==> config.mk <==
export PLATFORM = ihp-sg13g2
export DESIGN_NAME = multicycle_control
export DESIGN_NICKNAME = d
export VERILOG_FILES = /design/src/rtl/multicycle_control_pkg.sv /design/src/rtl/multicycle_control_op_decode.sv /design/src/rtl/multicycle_control.sv
export SDC_FILE = /design/constraint.sdc
export NUM_CORES = 1
export LEC_CHECK = 0
export BUFFER_PORTS_ARGS = -buffer_cell sg13g2_buf_1
export CAP_MARGIN = 10
export CORE_MARGIN = 25
export CORE_UTILIZATION = 35
export DETAILED_ROUTE_END_ITERATION = 10
export GPL_TIMING_DRIVEN = 0
export PLACE_DENSITY = 0.67
export SKIP_CTS_REPAIR_TIMING = 1
export SYNTH_ARGS = -nofsm -noshare
export SYNTH_HDL_FRONTEND = slang
export SYNTH_SLANG_ARGS = --single-unit
==> constraint.sdc <==
create_clock -name clk -period 1 [get_ports clk]
set_input_delay 0.25 -clock clk [delete_from_list [all_inputs] [get_ports clk]]
set_output_delay 0.25 -clock clk [all_outputs]
set_load 0.005 [all_outputs]
==> src/rtl/multicycle_control_pkg.sv <==
`default_nettype none
// ============================================================================
// Module   : multicycle_control_pkg
// Purpose  : Shared definitions for the multicycle controller: the FSM state
//            enumeration, opcode/funct constants, control-field encodings and
//            the instruction-class record produced by op_decode.
// Revision : 1.0 - initial release
// ============================================================================
package multicycle_control_pkg;

  // Controller states (state_o exposes this encoding for debug).
  typedef enum logic [3:0] {
    S_IDLE    = 4'd0,
    S_FETCH   = 4'd1,
    S_DECODE  = 4'd2,
    S_MEMADR  = 4'd3,
    S_MEMRD   = 4'd4,
    S_MEMWB   = 4'd5,
    S_MEMWR   = 4'd6,
    S_RTEX    = 4'd7,
    S_RTWB    = 4'd8,
    S_BRANCH  = 4'd9,
    S_ORIEX   = 4'd10,
    S_ORIWB   = 4'd11,
    S_JUMP    = 4'd12,
    S_ILLEGAL = 4'd13
  } state_t;

  // Opcode field values.
  localparam logic [5:0] OP_RTYPE = 6'b000000;
  localparam logic [5:0] OP_LW    = 6'b100011;
  localparam logic [5:0] OP_SW    = 6'b101011;
  localparam logic [5:0] OP_BEQ   = 6'b000100;
  localparam logic [5:0] OP_BLTZ  = 6'b000001;
  localparam logic [5:0] OP_ORI   = 6'b001101;
  localparam logic [5:0] OP_JRS   = 6'b010010;
  localparam logic [5:0] OP_BALN  = 6'b011011;

  // Funct field values.
  localparam logic [5:0] FN_SLL   = 6'b000000;
  localparam logic [5:0] FN_JMSUB = 6'b100010;
  localparam logic [5:0] FN_OR    = 6'b100101;

  // ALU operation class.
  localparam logic [1:0] ALUOP_ADD    = 2'b00;
  localparam logic [1:0] ALUOP_BRANCH = 2'b01;
  localparam logic [1:0] ALUOP_FUNCT  = 2'b10;
  localparam logic [1:0] ALUOP_JUMP   = 2'b11;

  // PC source mux.
  localparam logic [1:0] PCSRC_ALU    = 2'b00;
  localparam logic [1:0] PCSRC_BRANCH = 2'b01;
  localparam logic [1:0] PCSRC_JUMP   = 2'b10;

  // Immediate extender mode.
  localparam logic [1:0] EXT_SIGN  = 2'b00;
  localparam logic [1:0] EXT_ZERO  = 2'b01;
  localparam logic [1:0] EXT_SHAMT = 2'b10;

  // ALU B-operand mux.
  localparam logic [1:0] SRCB_REG   = 2'b00;
  localparam logic [1:0] SRCB_FOUR  = 2'b01;
  localparam logic [1:0] SRCB_IMM   = 2'b10;
  localparam logic [1:0] SRCB_BROFF = 2'b11;

  // Instruction-class one-hots. An opcode with no bit set is illegal.
  typedef struct packed {
    logic rtype;
    logic lw;
    logic sw;
    logic branch;
    logic ori;
    logic jump;
    logic baln;   // jump variant that also links (writes a register)
    logic sll;    // R-type shift, uses the shamt extender path
  } op_class_t;

endpackage : multicycle_control_pkg
`default_nettype wire

==> src/rtl/multicycle_control_op_decode.sv <==
`default_nettype none
// ============================================================================
// Module   : op_decode
// Purpose  : Combinational opcode/funct classifier for the multicycle
//            controller.
// Ports    : in   [5:0] - opcode field
//            fun  [5:0] - funct field
//            cls        - instruction-class one-hots (all zero = illegal)
// Revision : 1.0 - initial release
// ============================================================================
module op_decode
  import multicycle_control_pkg::*;
(
  input  logic [5:0] in,
  input  logic [5:0] fun,
  output op_class_t  cls
);

  always_comb begin
    cls = '0;
    case (in)
      OP_RTYPE: begin
        cls.rtype = 1'b1;
        cls.sll   = (fun == FN_SLL);
      end
      OP_LW:            cls.lw     = 1'b1;
      OP_SW:            cls.sw     = 1'b1;
      OP_BEQ, OP_BLTZ:  cls.branch = 1'b1;
      OP_ORI:           cls.ori    = 1'b1;
      OP_JRS:           cls.jump   = 1'b1;
      OP_BALN: begin
        cls.jump = 1'b1;
        cls.baln = 1'b1;
      end
      default:          cls = '0;
    endcase
  end

endmodule : op_decode
`default_nettype wire

==> src/rtl/multicycle_control.sv <==
`default_nettype none
// ============================================================================
// Module   : multicycle_control
// Purpose  : Moore control unit for a multicycle processor datapath with a
//            configurable memory wait (each access lasts MEM_WAIT+1 cycles).
// Params   : MEM_WAIT - extra wait cycles per memory access (0..15)
//            CNT_W    - wait-counter width, 2**CNT_W must exceed MEM_WAIT
// Ports    : clk, reset (async, active-high)
//            in/fun        - opcode / funct fields of the instruction register
//            pcwrite, pcwritecond, iord, irwrite, memread, memwrite,
//            memtoreg, regdest, regwrite, alusrca - 1-bit controls
//            alusrcb, aluop, pcsource, ext - 2-bit controls
//            fout    - function code to ALU control
//            illegal - one-cycle pulse on an unsupported opcode
//            state_o - current state (debug)
// Revision : 1.0 - initial release
// ============================================================================
module multicycle_control
  import multicycle_control_pkg::*;
#(
  parameter int MEM_WAIT = 0,
  parameter int CNT_W    = 4
) (
  input  logic       clk,
  input  logic       reset,
  input  logic [5:0] in,
  input  logic [5:0] fun,
  output logic       pcwrite,
  output logic       pcwritecond,
  output logic       iord,
  output logic       irwrite,
  output logic       memread,
  output logic       memwrite,
  output logic       memtoreg,
  output logic       regdest,
  output logic       regwrite,
  output logic       alusrca,
  output logic [1:0] alusrcb,
  output logic [1:0] aluop,
  output logic [1:0] pcsource,
  output logic [1:0] ext,
  output logic [5:0] fout,
  output logic       illegal,
  output logic [3:0] state_o
);

  localparam logic [CNT_W-1:0] WAIT_LAST = CNT_W'(MEM_WAIT);

  state_t           state;
  logic [CNT_W-1:0] cnt;
  logic             wait_done;
  op_class_t        cls;

  op_decode u_op_decode (
    .in  (in),
    .fun (fun),
    .cls (cls)
  );

  assign wait_done = (cnt == WAIT_LAST);
  assign state_o   = state;

  // State register and wait counter. The counter saturates at MEM_WAIT and
  // is cleared on every transition into a memory-access state (FETCH, MEMRD,
  // MEMWR); the later clear assignments override the saturating increment.
  always_ff @(posedge clk or posedge reset) begin
    if (reset) begin
      state <= S_IDLE;
      cnt   <= '0;
    end else begin
      if (!wait_done) cnt <= cnt + 1'b1;
      case (state)
        S_IDLE: begin
          state <= S_FETCH;
          cnt   <= '0;
        end
        S_FETCH: begin
          if (wait_done) state <= S_DECODE;
        end
        S_DECODE: begin
          if (cls.lw || cls.sw)  state <= S_MEMADR;
          else if (cls.rtype)    state <= S_RTEX;
          else if (cls.branch)   state <= S_BRANCH;
          else if (cls.ori)      state <= S_ORIEX;
          else if (cls.jump)     state <= S_JUMP;
          else                   state <= S_ILLEGAL;
        end
        S_MEMADR: begin
          state <= cls.lw ? S_MEMRD : S_MEMWR;
          cnt   <= '0;
        end
        S_MEMRD: begin
          if (wait_done) state <= S_MEMWB;
        end
        S_MEMWR: begin
          if (wait_done) begin
            state <= S_FETCH;
            cnt   <= '0;
          end
        end
        S_RTEX:  state <= S_RTWB;
        S_ORIEX: state <= S_ORIWB;
        S_MEMWB, S_RTWB, S_BRANCH, S_ORIWB, S_JUMP, S_ILLEGAL: begin
          state <= S_FETCH;
          cnt   <= '0;
        end
        default: begin
          state <= S_IDLE;
          cnt   <= '0;
        end
      endcase
    end
  end

  // Output decode from the registered state. Because state clears
  // asynchronously, every output drops to zero the moment reset asserts.
  // fout tracks fun live so ALU control sees the current funct field.
  always_comb begin
    pcwrite     = 1'b0;
    pcwritecond = 1'b0;
    iord        = 1'b0;
    irwrite     = 1'b0;
    memread     = 1'b0;
    memwrite    = 1'b0;
    memtoreg    = 1'b0;
    regdest     = 1'b0;
    regwrite    = 1'b0;
    alusrca     = 1'b0;
    alusrcb     = SRCB_REG;
    aluop       = ALUOP_ADD;
    pcsource    = PCSRC_ALU;
    ext         = EXT_SIGN;
    fout        = fun;
    illegal     = 1'b0;
    case (state)
      S_IDLE: fout = '0;
      S_FETCH: begin
        memread = 1'b1;
        alusrcb = SRCB_FOUR;
        // Latch IR and advance PC only once the memory data is valid.
        irwrite = wait_done;
        pcwrite = wait_done;
      end
      S_DECODE: alusrcb = SRCB_BROFF;
      S_MEMADR: begin
        alusrca = 1'b1;
        alusrcb = SRCB_IMM;
      end
      S_MEMRD: begin
        memread = 1'b1;
        iord    = 1'b1;
      end
      S_MEMWB: begin
        regwrite = 1'b1;
        memtoreg = 1'b1;
      end
      S_MEMWR: begin
        memwrite = 1'b1;
        iord     = 1'b1;
      end
      S_RTEX: begin
        alusrca = 1'b1;
        aluop   = ALUOP_FUNCT;
        if (cls.sll) begin
          alusrcb = SRCB_IMM;
          ext     = EXT_SHAMT;
        end
      end
      S_RTWB: begin
        regdest  = 1'b1;
        regwrite = 1'b1;
      end
      S_BRANCH: begin
        alusrca     = 1'b1;
        aluop       = ALUOP_BRANCH;
        pcwritecond = 1'b1;
        pcsource    = PCSRC_BRANCH;
      end
      S_ORIEX: begin
        alusrca = 1'b1;
        alusrcb = SRCB_IMM;
        ext     = EXT_ZERO;
        aluop   = ALUOP_FUNCT;
        fout    = FN_OR;
      end
      S_ORIWB: regwrite = 1'b1;
      S_JUMP: begin
        aluop    = ALUOP_JUMP;
        pcwrite  = 1'b1;
        pcsource = PCSRC_JUMP;
        regwrite = cls.baln;
      end
      S_ILLEGAL: illegal = 1'b1;
      default: fout = '0;
    endcase
  end

endmodule : multicycle_control
`default_nettype wire

# Word-level counts from Yosys, hierarchy flattened

Cells that the tools add are included.

Register bits after elaboration: 8
Latch bits: 0
RAM bits: 0
Bits in read-only memories: 0
Bits of input ports: 14
Word-level logic and storage cells: 81
Memories: 0

$add $sub $neg: 1
Multiply operators: 0
Divide/modulo/power cells: 0
Magnitude comparators: 0
Equality and inequality tests: 23
Shift-type cells: 0
Multiplexer cells: 38
Bitwise operators: 0
Reduce and logical (&&, ||, !) cells: 17

Operators with widths:

| cell                                                            | count |
|---|---|
| 4-bit one-hot mux with 8 select lines                           | 1 |
| 4-bit 2-to-1 mux                                                | 7 |
| 4-bit == test, second input constant                            | 6 |
| 1-bit 2-to-1 mux                                                | 18 |
| 4-bit by 3-bit == test with 1-bit output, second input constant | 4 |
| 6-bit by 5-bit == test with 1-bit output, second input constant | 2 |
| 6-bit == test, second input constant                            | 2 |
| 6-bit logical NOT                                               | 2 |
| 6-bit one-hot mux with 2 select lines                           | 1 |
| 12-bit OR reduction                                             | 1 |
| 2-bit OR reduction                                              | 6 |
| 4-bit by 2-bit == test with 1-bit output, second input constant | 2 |
| 4-bit logical NOT                                               | 2 |
| 2-bit one-hot mux with 2 select lines                           | 2 |
| 2-bit one-hot mux with 4 select lines                           | 1 |
| 4-bit one-hot mux with 2 select lines                           | 1 |
| 7-bit OR reduction                                              | 1 |
| 6-bit by 1-bit == test with 1-bit output, second input constant | 1 |
| 6-bit by 3-bit == test with 1-bit output, second input constant | 1 |
| 6-bit by 4-bit == test with 1-bit output, second input constant | 1 |
| 3-bit 2-to-1 mux                                                | 2 |
| 2-bit != test, second input constant                            | 3 |
| 2-bit one-hot mux with 3 select lines                           | 1 |
| 5-bit OR reduction                                              | 1 |
| other kinds (8)                                                 | 10 |

# Depth between registers and ports, before layout

Gate-level depths: netlist of run 1.

Word-level depth: 9
Depth in mapped cells: 6
Depth with buffers taken out: 5

# Hierarchy

Synthesis of run 1 repeated with hierarchy kept, for this count alone.

Cell total of the unflattened synthesis: 120
Area total of the unflattened synthesis: 1534.9 um2

Modules (own cells, without submodules):

| module             | instances | cells an instance | area an instance (um2) | seq. area each (um2) |
|---|---|---|---|---|
| multicycle_control | 1         | 100               | 1324.4                 | 391.9 |
| op_decode          | 1         | 20                | 210.5                  | 0.0 |

# Worst setup path before layout of run 1

No wires, ideal clock.

Kind: in2out
Start: in in[4]
End: out alusrcb[1]
Arrival: 0.798 ns
Required time: 0.750 ns
Path slack: -0.048 ns
Stages on the path: 4
Path buffers: 0
Path through: or4_1 -> nor3_2 -> and4_1 -> or2_1

Word-level cells in the longest chain between the ends: 4

RTL lines:

| element                               | RTL line                           | text |
|---|---|---|
| from (decl)                           | multicycle_control.sv:26           | `input logic [5:0] in,` |
| 6-bit logical NOT                     | multicycle_control_op_decode.sv:21 | `case (in)` |
| 1-bit 2-to-1 mux                      | multicycle_control_op_decode.sv:21 |  |
| 2-bit 2-to-1 mux                      | multicycle_control.sv:164          | `if (cls.sll) begin` |
| 2-bit one-hot mux with 4 select lines | multicycle_control.sv:135          | `case (state)` |
| to (decl)                             | multicycle_control.sv:38           | `output logic [1:0] alusrcb,` |

Every way passes these cells.

# Worst setup path after layout of run 1

Start: reg state[0], in the netlist state_o[0]
End: out alusrcb[1]

Word-level cells in the longest chain between the ends: 3
Elaborated cells between the ends (all ways): 7

RTL lines:

| element                                                                   | RTL line                  | text |
|---|---|---|
| from (decl)                                                               | multicycle_control.sv:49  | `state_t state;` |
| from (signal assigned)                                                    | multicycle_control.sv:89  | `state <= cls.lw ? S_MEMRD : S_MEMWR;` |
| 4-bit == test or 4-bit by 2-bit == test with 1-bit output (tied branches) | multicycle_control.sv:135 |  |
| 2-bit OR reduction (no line)                                              | -                         |  |
| 2-bit one-hot mux with 4 select lines *                                   | multicycle_control.sv:135 |  |

Every way passes the cells marked *; elsewhere a longest branch is shown, timed or not.

==> results of run 1 <==
==> synthesized netlist by cell type (2+ instances only) <==
master	count	area share [%]
nor2b_1	4	2.3
nor4_1	2	1.4
o21ai_1	8	4.6
nand3b_1	2	1.6
nor2_1	18	8.3
or2_1	4	2.3
dfrbpq_1	8	25
inv_1	5	1.7
nor2b_2	2	1.6
xor2_1	2	1.8
nor3_1	9	5.2
a21o_1	5	4.0
a22oi_1	5	3.4
xnor2_1	4	3.7
nand2b_1	2	1.1
buf_8	3	4.5
a21oi_1	8	4.6
or4_1	3	2.8
and2_1	6	3.4
nand2_1	7	3.2
buf_4	2	1.8
nand2b_2	2	1.8
nor3_2	2	2.1
nand2_2	2	1.4
==> where the power goes <==
group	internal (mW)	switching (mW)	total, mW
logic	1.21	1.02	2.23
clock network	0.0593	0.0709	0.130
registers	0.555	0.0830	0.638
==> flip-flops by register name, indices dropped and copies added, names as in the netlist <==
signal   flops
cnt          4
state_o      4
==> cells by family after synthesis <==
group,after synthesis
buffers and inverters,13
AOI/OAI and AO/OA,26
DFF,8
xor gates and xnor gates,6
and+or+nand+nor,71
==> tightest hold or removal path, stage by stage (launching register included) <==
cell and delay, ns:
dfrbpq_2 0.21, xnor2_1 0.08, nor2_1 0.03
==> worst paths after layout <==
check / start / endpoint / cells past startpoint / slack (ns)
setup reg to reg: state_o[0] / state_o[1] / 8 / -0.11
min in group asynchronous: reset / state_o[1] / 2 / 0.48
max in group asynchronous: reset / state_o[0] / 2 / 0.50
setup / recovery: state_o[0] / alusrcb[1] / 6 / -0.27
hold / removal: cnt[1] / cnt[1] / 2 / 0.35
hold reg to reg: cnt[1] / cnt[1] / 2 / 0.35
==> per-stage QoR <==
stage          setup TNS [ns]  hold WS, ns  worst slack (ns)
5_1_grt                 -7.04        0.376            -0.363
6_report                -4.91        0.352            -0.271
4_1_cts                -10.06        0.363            -0.495
2_1_floorplan         -0.0337        0.313           -0.0337
3_3_place_gp            -1.68        0.334            -0.292
3_5_place_dp            -5.45        0.347            -0.313
==> metal layers <==
layer / global-route usage (%) / routed length, um / vias to the layer above
Metal1: - / - / 620
Metal2: 13.0 / 3330 / 589
Metal3: 5.67 / 1940 / 52
Metal4: 0 / 307 / 0
Metal5: 0 / 0 / -
==> area by class of cell <==
class / instances / area (um2)
multi-input cells: 103 / 1120
inverters: 6 / 47.2
flip-flops and latches: 8 / 403
repair buffers: 92 / 918
fillers: 233 / 1670
clock buffers: 3 / 27.2
plain buffers: 4 / 78.0
==> results.yml, run 1 <==
synth:
  synth-xor-area-share_pct: 5.52
  yosys_register_bits: 8
  yosysSeqAreaShare_pct: 24.8
  synth_compound_area_share_pct: 16.7
  yosys_warnings: 1
  ys_types: 33
  synth_comb_area_leader: "simple AND/OR/NAND/NOR gates"
  synth_mux_area_share_pct: 0
  ys.flop_type: "dfrbpq_1"
  postSynthAreaPerCell_um2: 12.7
  netlist_area_mm2: 0.00158
  synth_cells: 124
  synth-simple-area-share_pct: 43.5
  syn_nets: 138
outcome:
  status: "complete, but fails checks"
  violations: "setup timing"
floorplanning:
  start_util_pct: 37.1
  ios: 43
  core_area_mm2: 0.00426
  rows: 17
  die_w_um: 117
  die-area_mm2: 0.0137
  die_y_um: 117
  well_tap_count: 0
clocking:
  path_clk_slew_ns: 0.04
  htree_levels: 1
  clkSinkCount: 8
  cts_tree: "built"
  cts_max_path_buffers: 2
  clk_latency_ns: 0.16
  cts_buffers: 3
  cts_root_buf: "buf_2"
placed_design:
  dpl_cell_area_mm2: 0.00191
  globalplace.congestion: 0.492
  placed_cells: 170
  hpwl_um: 3780
  portBuffers: 42
timing:
  rsz0062_at_grt: "true"
  fin_worst_skew_ns: 0.00550
  tightest_slew_ns: 0.227
  layout_setup_ws_ns: -0.271
  final_hold_viol_count: 0
  period_share_pct: 127
  slew_violations: 0
  relSlewSlack_pct: 90.9
  fmax_mhz: 787
  drv_fanout: 0
  setup_viol: 27
  fin_crit_ns: 1.27
grt:
  grt.overflow.total: 0
  grt_first_pass_wirelength_um: 6870
  grtUsageTotal_pct: 4.44
  antenna_found_initial: 0
  grt_pass1_vias: 985
  grt_max_degree: 9
power_and_ir_drop:
  p_total_mw: 3.00
  vdd_ir_drop_max_mv: 9.41
  p_per_area_mw_per_mm2: 1160
  cellLeakagePower_nw: 125
drt:
  wirelength_um: 5580
  post_drt_wl_per_cell_um: 25.8
  drt-vias-per-instance: 5.84
  first_pass_iters: 4
  drtIter0Drc: 133
  drc: 0
  drt.antenna.violating_nets: 0
  dr_total_vias: 1261
worst_setup_path:
  arrival_ns: 1.02
  critPathCaptureType: "primary output"
  critPathLaunchType: "register"
  cp_max_fo: 5
  crit_required_ns: 0.75
  max_stage_delay_ns: 0.22
  critPathKind: "reg2out"
  path_buf_inv: 2
  slowest_stage: "dfrbpq_2"
  cp_cell_sequence: "buf_2 -> nand2_2 -> nor3_2 -> and4_1 -> or2_1 -> buf_2"
  critPathMostFrequentCell: "buf_2"
  cpLargestDelayFamily: "simple AND/OR/NAND/NOR gates"
layout:
  fin_nets: 232
  layout_commonest_cell: "buf_1"
  finalNonFillerCells: 216
  final_cell_mix: "buf_1, buf_2, nor2_1"
  layout-drive-gt1-share_pct: 31.5
  fin_area_mm2: 0.00259
  fin_util_pct: 60.9
  syn_to_final_growth_pct: 64.1
  antenna_cells: 0
job:
  cap_violations: 0
hold_path:
  hp-class: "reg2reg"
Power figures use the tool's default switching activity.
==> inputs of run 2 (changes only) <==
- CORE_AREA: not set -> 25 25 88 91
- CORE_MARGIN: 25 -> not set
- CORE_UTILIZATION: 35 -> not set
- DIE_AREA: not set -> 0 0 113 116
- PLACE_DENSITY: 0.67 -> 0.75
==> run 2 against run 1 <==
Against the previous run:
- clock skew is 0.0038 ns lower
- largest cell class unchanged
- die area is 4.5% lower
- core utilization is 1.9 points higher
- critical path depth is 1 higher
- the run still ends with setup timing unresolved
- combinational power is 6% lower
- sequential share of layout area is 0.52 points higher
- non-clock buffer count is 2 lower
==> results.yml, run 2 (synthesized netlist as in run 1, its figures left out) <==
clocking:
  htree_levels: 1
  cts_buffers: 3
  path_clk_slew_ns: 0.05
  cts_tree: "built"
  cts_root_buf: "buf_2"
  cts_max_path_buffers: 2
  clk_latency_ns: 0.15
  clkSinkCount: 8
layout:
  regArea_um2: 405
  antenna_cells: 0
  final_cell_mix: "buf_1, buf_2, nor2_1"
  layout-drive-gt1-share_pct: 29.4
  fill_cells: 221
  fin_nets: 230
  layout_commonest_cell: "buf_1"
  syn_to_final_growth_pct: 59.5
  finalNonFillerCells: 214
  multi_input_area_mm2: 0.00110
power_and_ir_drop:
  switching_share_pct: 39.6
  vdd_ir_drop_max_mv: 9.44
  seq_power_share_pct: 22.0
  p_comb_share_pct: 73.6
  p_int_mw: 1.73
  p_per_area_mw_per_mm2: 1130
  p_total_mw: 2.86
  cellLeakagePower_nw: 112
  p_clk_share_pct: 4.4
  p_sw_mw: 1.13
placed_design:
  hpwl_um: 3550
  globalplace.congestion: 0.498
  placed_cells: 170
  portBuffers: 42
drt:
  wl_metal2_um: 3170
  drtIter0Drc: 131
  post_drt_wl_per_cell_um: 25.4
  wl_metal3_um: 1770
  drc: 0
  drt.antenna.violating_nets: 0
  first_pass_iters: 4
  dr_total_vias: 1241
  drt-vias-per-instance: 5.80
  wl_metal4_um: 492
  wirelength_um: 5430
hold_path:
  hp-class: "reg2reg"
  min_from: "cnt[0]"
timing:
  period_share_pct: 127
  fin_worst_skew_ns: 0.00173
  slew_violations: 0
  setup_viol: 28
  tightest_slew_ns: 0.242
  drv_fanout: 0
  fin_crit_ns: 1.27
  final_hold_viol_count: 0
  whs_ns: 0.308
  rsz0062_at_grt: "true"
  relSlewSlack_pct: 90.4
  layout_setup_ws_ns: -0.269
  fmax_mhz: 788
grt:
  grt_pass1_vias: 986
  antenna_found_initial: 0
  grtUsageTotal_pct: 4.27
  grt_first_pass_wirelength_um: 6360
  grt.overflow.total: 0
  grt_max_degree: 9
worst_setup_path:
  arrival_ns: 1.02
  critPathCaptureType: "primary output"
  cp-endpoint: "pcwrite"
  reg2reg_to: "state_o[1]"
  critPathMostFrequentCell: "buf_1"
  cp-startpoint: "state_o[1]"
  cp_max_fo: 8
  crit_required_ns: 0.75
  worstReg2RegStart: "state_o[2]"
  r2r_cells: 9
  max_stage_delay_ns: 0.21
  critPathLaunchType: "register"
  ff2ff_setup_slack_ns: -0.13
  cp_cell_sequence: "buf_16 -> inv_8 -> nand2_2 -> buf_1 -> nor3_2 -> or2_1 -> buf_1"
  slowest_stage: "dfrbpq_2"
  critPathKind: "reg2out"
floorplanning:
  start_util_pct: 39.4
  core_area_mm2: 0.00401
  rows: 17
  die_w_um: 113
  ios: 43
  die-area_mm2: 0.0131
  die_y_um: 116
  well_tap_count: 0
job:
  cap_violations: 0
outcome:
  violations: "setup timing"
  status: "complete, but fails checks"
[run 2: critical path: cells and delay by family, from the launching register on]
family                 cells  cell delay [ns]
buffers and inverters      4             0.32
AND/OR/NAND/NOR            3             0.34
flip-flops                 1             0.21
[run 2: final cells by class]
type | instances | area share [%]
inverter | 6 | 1.87
multi-input combinational | 103 | 43.5
clock buffer | 3 | 1.08
buffer | 4 | 3.10
sequential | 8 | 16.1
timing repair buffer | 90 | 34.4
[run 2: through the flow]
stage | worst slack [ns] | setup TNS, ns | cell area [um2] | util [%]
2_1_floorplan | -0.0337 | -0.0337 | 1580 | -
3_3_place_gp | -0.284 | -1.57 | 1880 | 47.0
3_5_place_dp | -0.305 | -5.08 | 1910 | 47.7
4_1_cts | -0.466 | -9.36 | 1940 | 48.4
5_1_grt | -0.334 | -6.71 | 2520 | 62.8
6_report | -0.269 | -4.90 | 2520 | 62.8
[run 2: routing by layer]
metal   part of all wire (%)  GRT usage (%)
Metal2                    58           12.1
Metal3                    33           5.66
Metal4                   9.1              0
Metal5                     0              0
[run 2: worst min path at each step]
stage	end	depth (start not counted)
floorplan	cnt[0]	1
global placement	cnt[0]	1
detailed placement	cnt[0]	1
CTS	cnt[0]	1
global route	cnt[0]	1
finish	cnt[0]	1
[run 2: power groups by stage]
stage / clock network [mW] / registers, mW / logic [mW]
4_1_cts: 0.128 / 0.579 / 1.40
3_5_place_dp: 0 / 0.585 / 1.40
5_1_grt: 0.142 / 0.634 / 2.27
6_report: 0.125 / 0.629 / 2.10
2_1_floorplan: 0 / 0.582 / 0.920
3_3_place_gp: 0 / 0.583 / 1.34
==> inputs of run 3 (changes only) <==
- CAP_MARGIN: 10 -> 0
- CORE_AREA: 25 25 88 91 -> 30 30 93 96
- DIE_AREA: 0 0 113 116 -> 0 0 123 126
==> run 3 against run 2 <==
Against the previous run:
- the flow still finishes with violations (setup timing)
- clock-buffer cell count is the same
- sequential share of layout area decreased by 0.28 points
- combinational power is 2% lower
- critical path type unchanged
- setup slack gained 0.0021 ns
- largest cell class unchanged
- power down 1.6%
==> results.yml, run 3 (synthesized netlist as in run 1, its figures left out) <==
drt:
  top_layer_used: "Metal4"
  drt-vias-per-instance: 5.93
  wl_metal3_um: 1880
  wirelength_um: 5510
  first_pass_iters: 4
  drtIter0Drc: 119
  wl_metal4_um: 291
  drt.antenna.violating_nets: 0
  drc: 0
  post_drt_wl_per_cell_um: 26.6
  wl_metal2_um: 3340
  dr_total_vias: 1227
grt:
  grt.overflow.total: 0
  grtUsageTotal_pct: 3.95
  grt_first_pass_wirelength_um: 6840
  grt_pass1_vias: 985
  antenna_found_initial: 0
  grt_max_degree: 9
floorplanning:
  die_w_um: 123
  start_util_pct: 39.4
  ios: 43
  die-area_mm2: 0.0155
  rows: 17
  die_y_um: 126
  core_area_mm2: 0.00401
  well_tap_count: 0
timing:
  fmax_mhz: 790
  period_share_pct: 127
  relSlewSlack_pct: 90.9
  fin_crit_ns: 1.27
  slew_violations: 0
  tightest_slew_ns: 0.228
  drv_fanout: 0
  final_hold_viol_count: 0
  setup_viol: 28
  fin_worst_skew_ns: 0.00456
  setup_tns_ns: -4.21
  rsz0062_at_grt: "true"
  layout_setup_ws_ns: -0.267
worst_setup_path:
  path_buf_inv: 3
  critPathKind: "reg2out"
  max_stage_delay_ns: 0.21
  critPathMostFrequentCell: "nand2_2"
  arrival_ns: 1.02
  critPathCaptureType: "primary output"
  ff2ff_setup_slack_ns: -0.04
  critPathLaunchType: "register"
  cpLargestDelayFamily: "compound AO/OA/AOI/OAI gates"
  crit_required_ns: 0.75
  slowest_stage: "dfrbpq_2"
  cp_cell_sequence: "buf_16 -> inv_4 -> nand2_2 -> o21ai_1 -> nand2_2 -> a21o_1 -> buf_2"
  cp_max_fo: 7
power_and_ir_drop:
  p_per_area_mw_per_mm2: 1110
  p_total_mw: 2.81
  cellLeakagePower_nw: 112
  vdd_ir_drop_max_mv: 10.1
clocking:
  cts_tree: "built"
  path_clk_slew_ns: 0.05
  cts_buffers: 3
  cts_max_path_buffers: 2
  clk_latency_ns: 0.15
  cts_root_buf: "buf_2"
  clkSinkCount: 8
  htree_levels: 1
outcome:
  status: "complete, but fails checks"
  violations: "setup timing"
layout:
  layout-drive-gt1-share_pct: 31.9
  layout_commonest_cell: "buf_1"
  final_cell_mix: "buf_1, buf_2, nor2_1"
  antenna_cells: 0
  fin_nets: 223
  syn_to_final_growth_pct: 60.2
hold_path:
  hp-class: "reg2reg"
placed_design:
  hpwl_um: 3950
  place_ws_ns: -0.330
  portBuffers: 42
  globalplace.congestion: 0.525
job:
  cap_violations: 0
run 3: cell count changes in the layout (fill, tap and decap cells not counted), moves of 2 or more:
| cell | delta |
|---|---|
| dfrbpq_2 | -3 |
| buf_1 | -12 |
| dfrbpq_1 | +3 |
| buf_2 | +5 |
| buf_8 | -3 |
| a21oi_2 | +2 |
| buf_16 | +3 |
| a21oi_1 | -2 |
run 3: layer usage:
| layer | vias to the layer above | track usage (%) |
|---|---|---|
| Metal5 | - | 0 |
| Metal4 | 0 | 0 |
| Metal3 | 62 | 5.25 |
| Metal2 | 569 | 11.4 |
| Metal1 | 596 | - |
run 3: through the flow:
| step | utilization, % | hold WS [ns] | cell area [um2] | instances |
|---|---|---|---|---|
| final | 63.1 | 0.356 | 2530 | 207 |
| after global routing | 63.1 | 0.394 | 2530 | 207 |
| after CTS | 48.4 | 0.360 | 1940 | 173 |
| after detailed placement | 47.7 | 0.345 | 1910 | 170 |
| after global placement | 47.0 | 0.337 | 1880 | 166 |
| after floorplan | - | 0.313 | 1580 | 124 |
run 3: final cells by class:
class,instances,area [um2]
sequential,8,399
inverter,6,39.9
timing repair buffer,83,889
buffer,4,78.0
fill,216,1480
multi-input combinational,103,1100
clock buffer,3,27.2
run 3: worst paths after layout:
kind / cells after the start / start / endpoint
worst max-delay path: 7 / state_o[1] / fout[5]
worst min-delay path: 1 / cnt[0] / cnt[0]
worst max register to register: 7 / state_o[0] / state_o[1]
worst min register to register: 1 / cnt[0] / cnt[0]
max in group asynchronous: 2 / reset / state_o[0]
min in group asynchronous: 2 / reset / state_o[1]
run 3: report_power, final:
| group | internal [mW] | switching [mW] |
|---|---|---|
| Clock | 0.0592 | 0.0659 |
| Sequential | 0.555 | 0.0847 |
| Combinational | 1.11 | 0.943 |
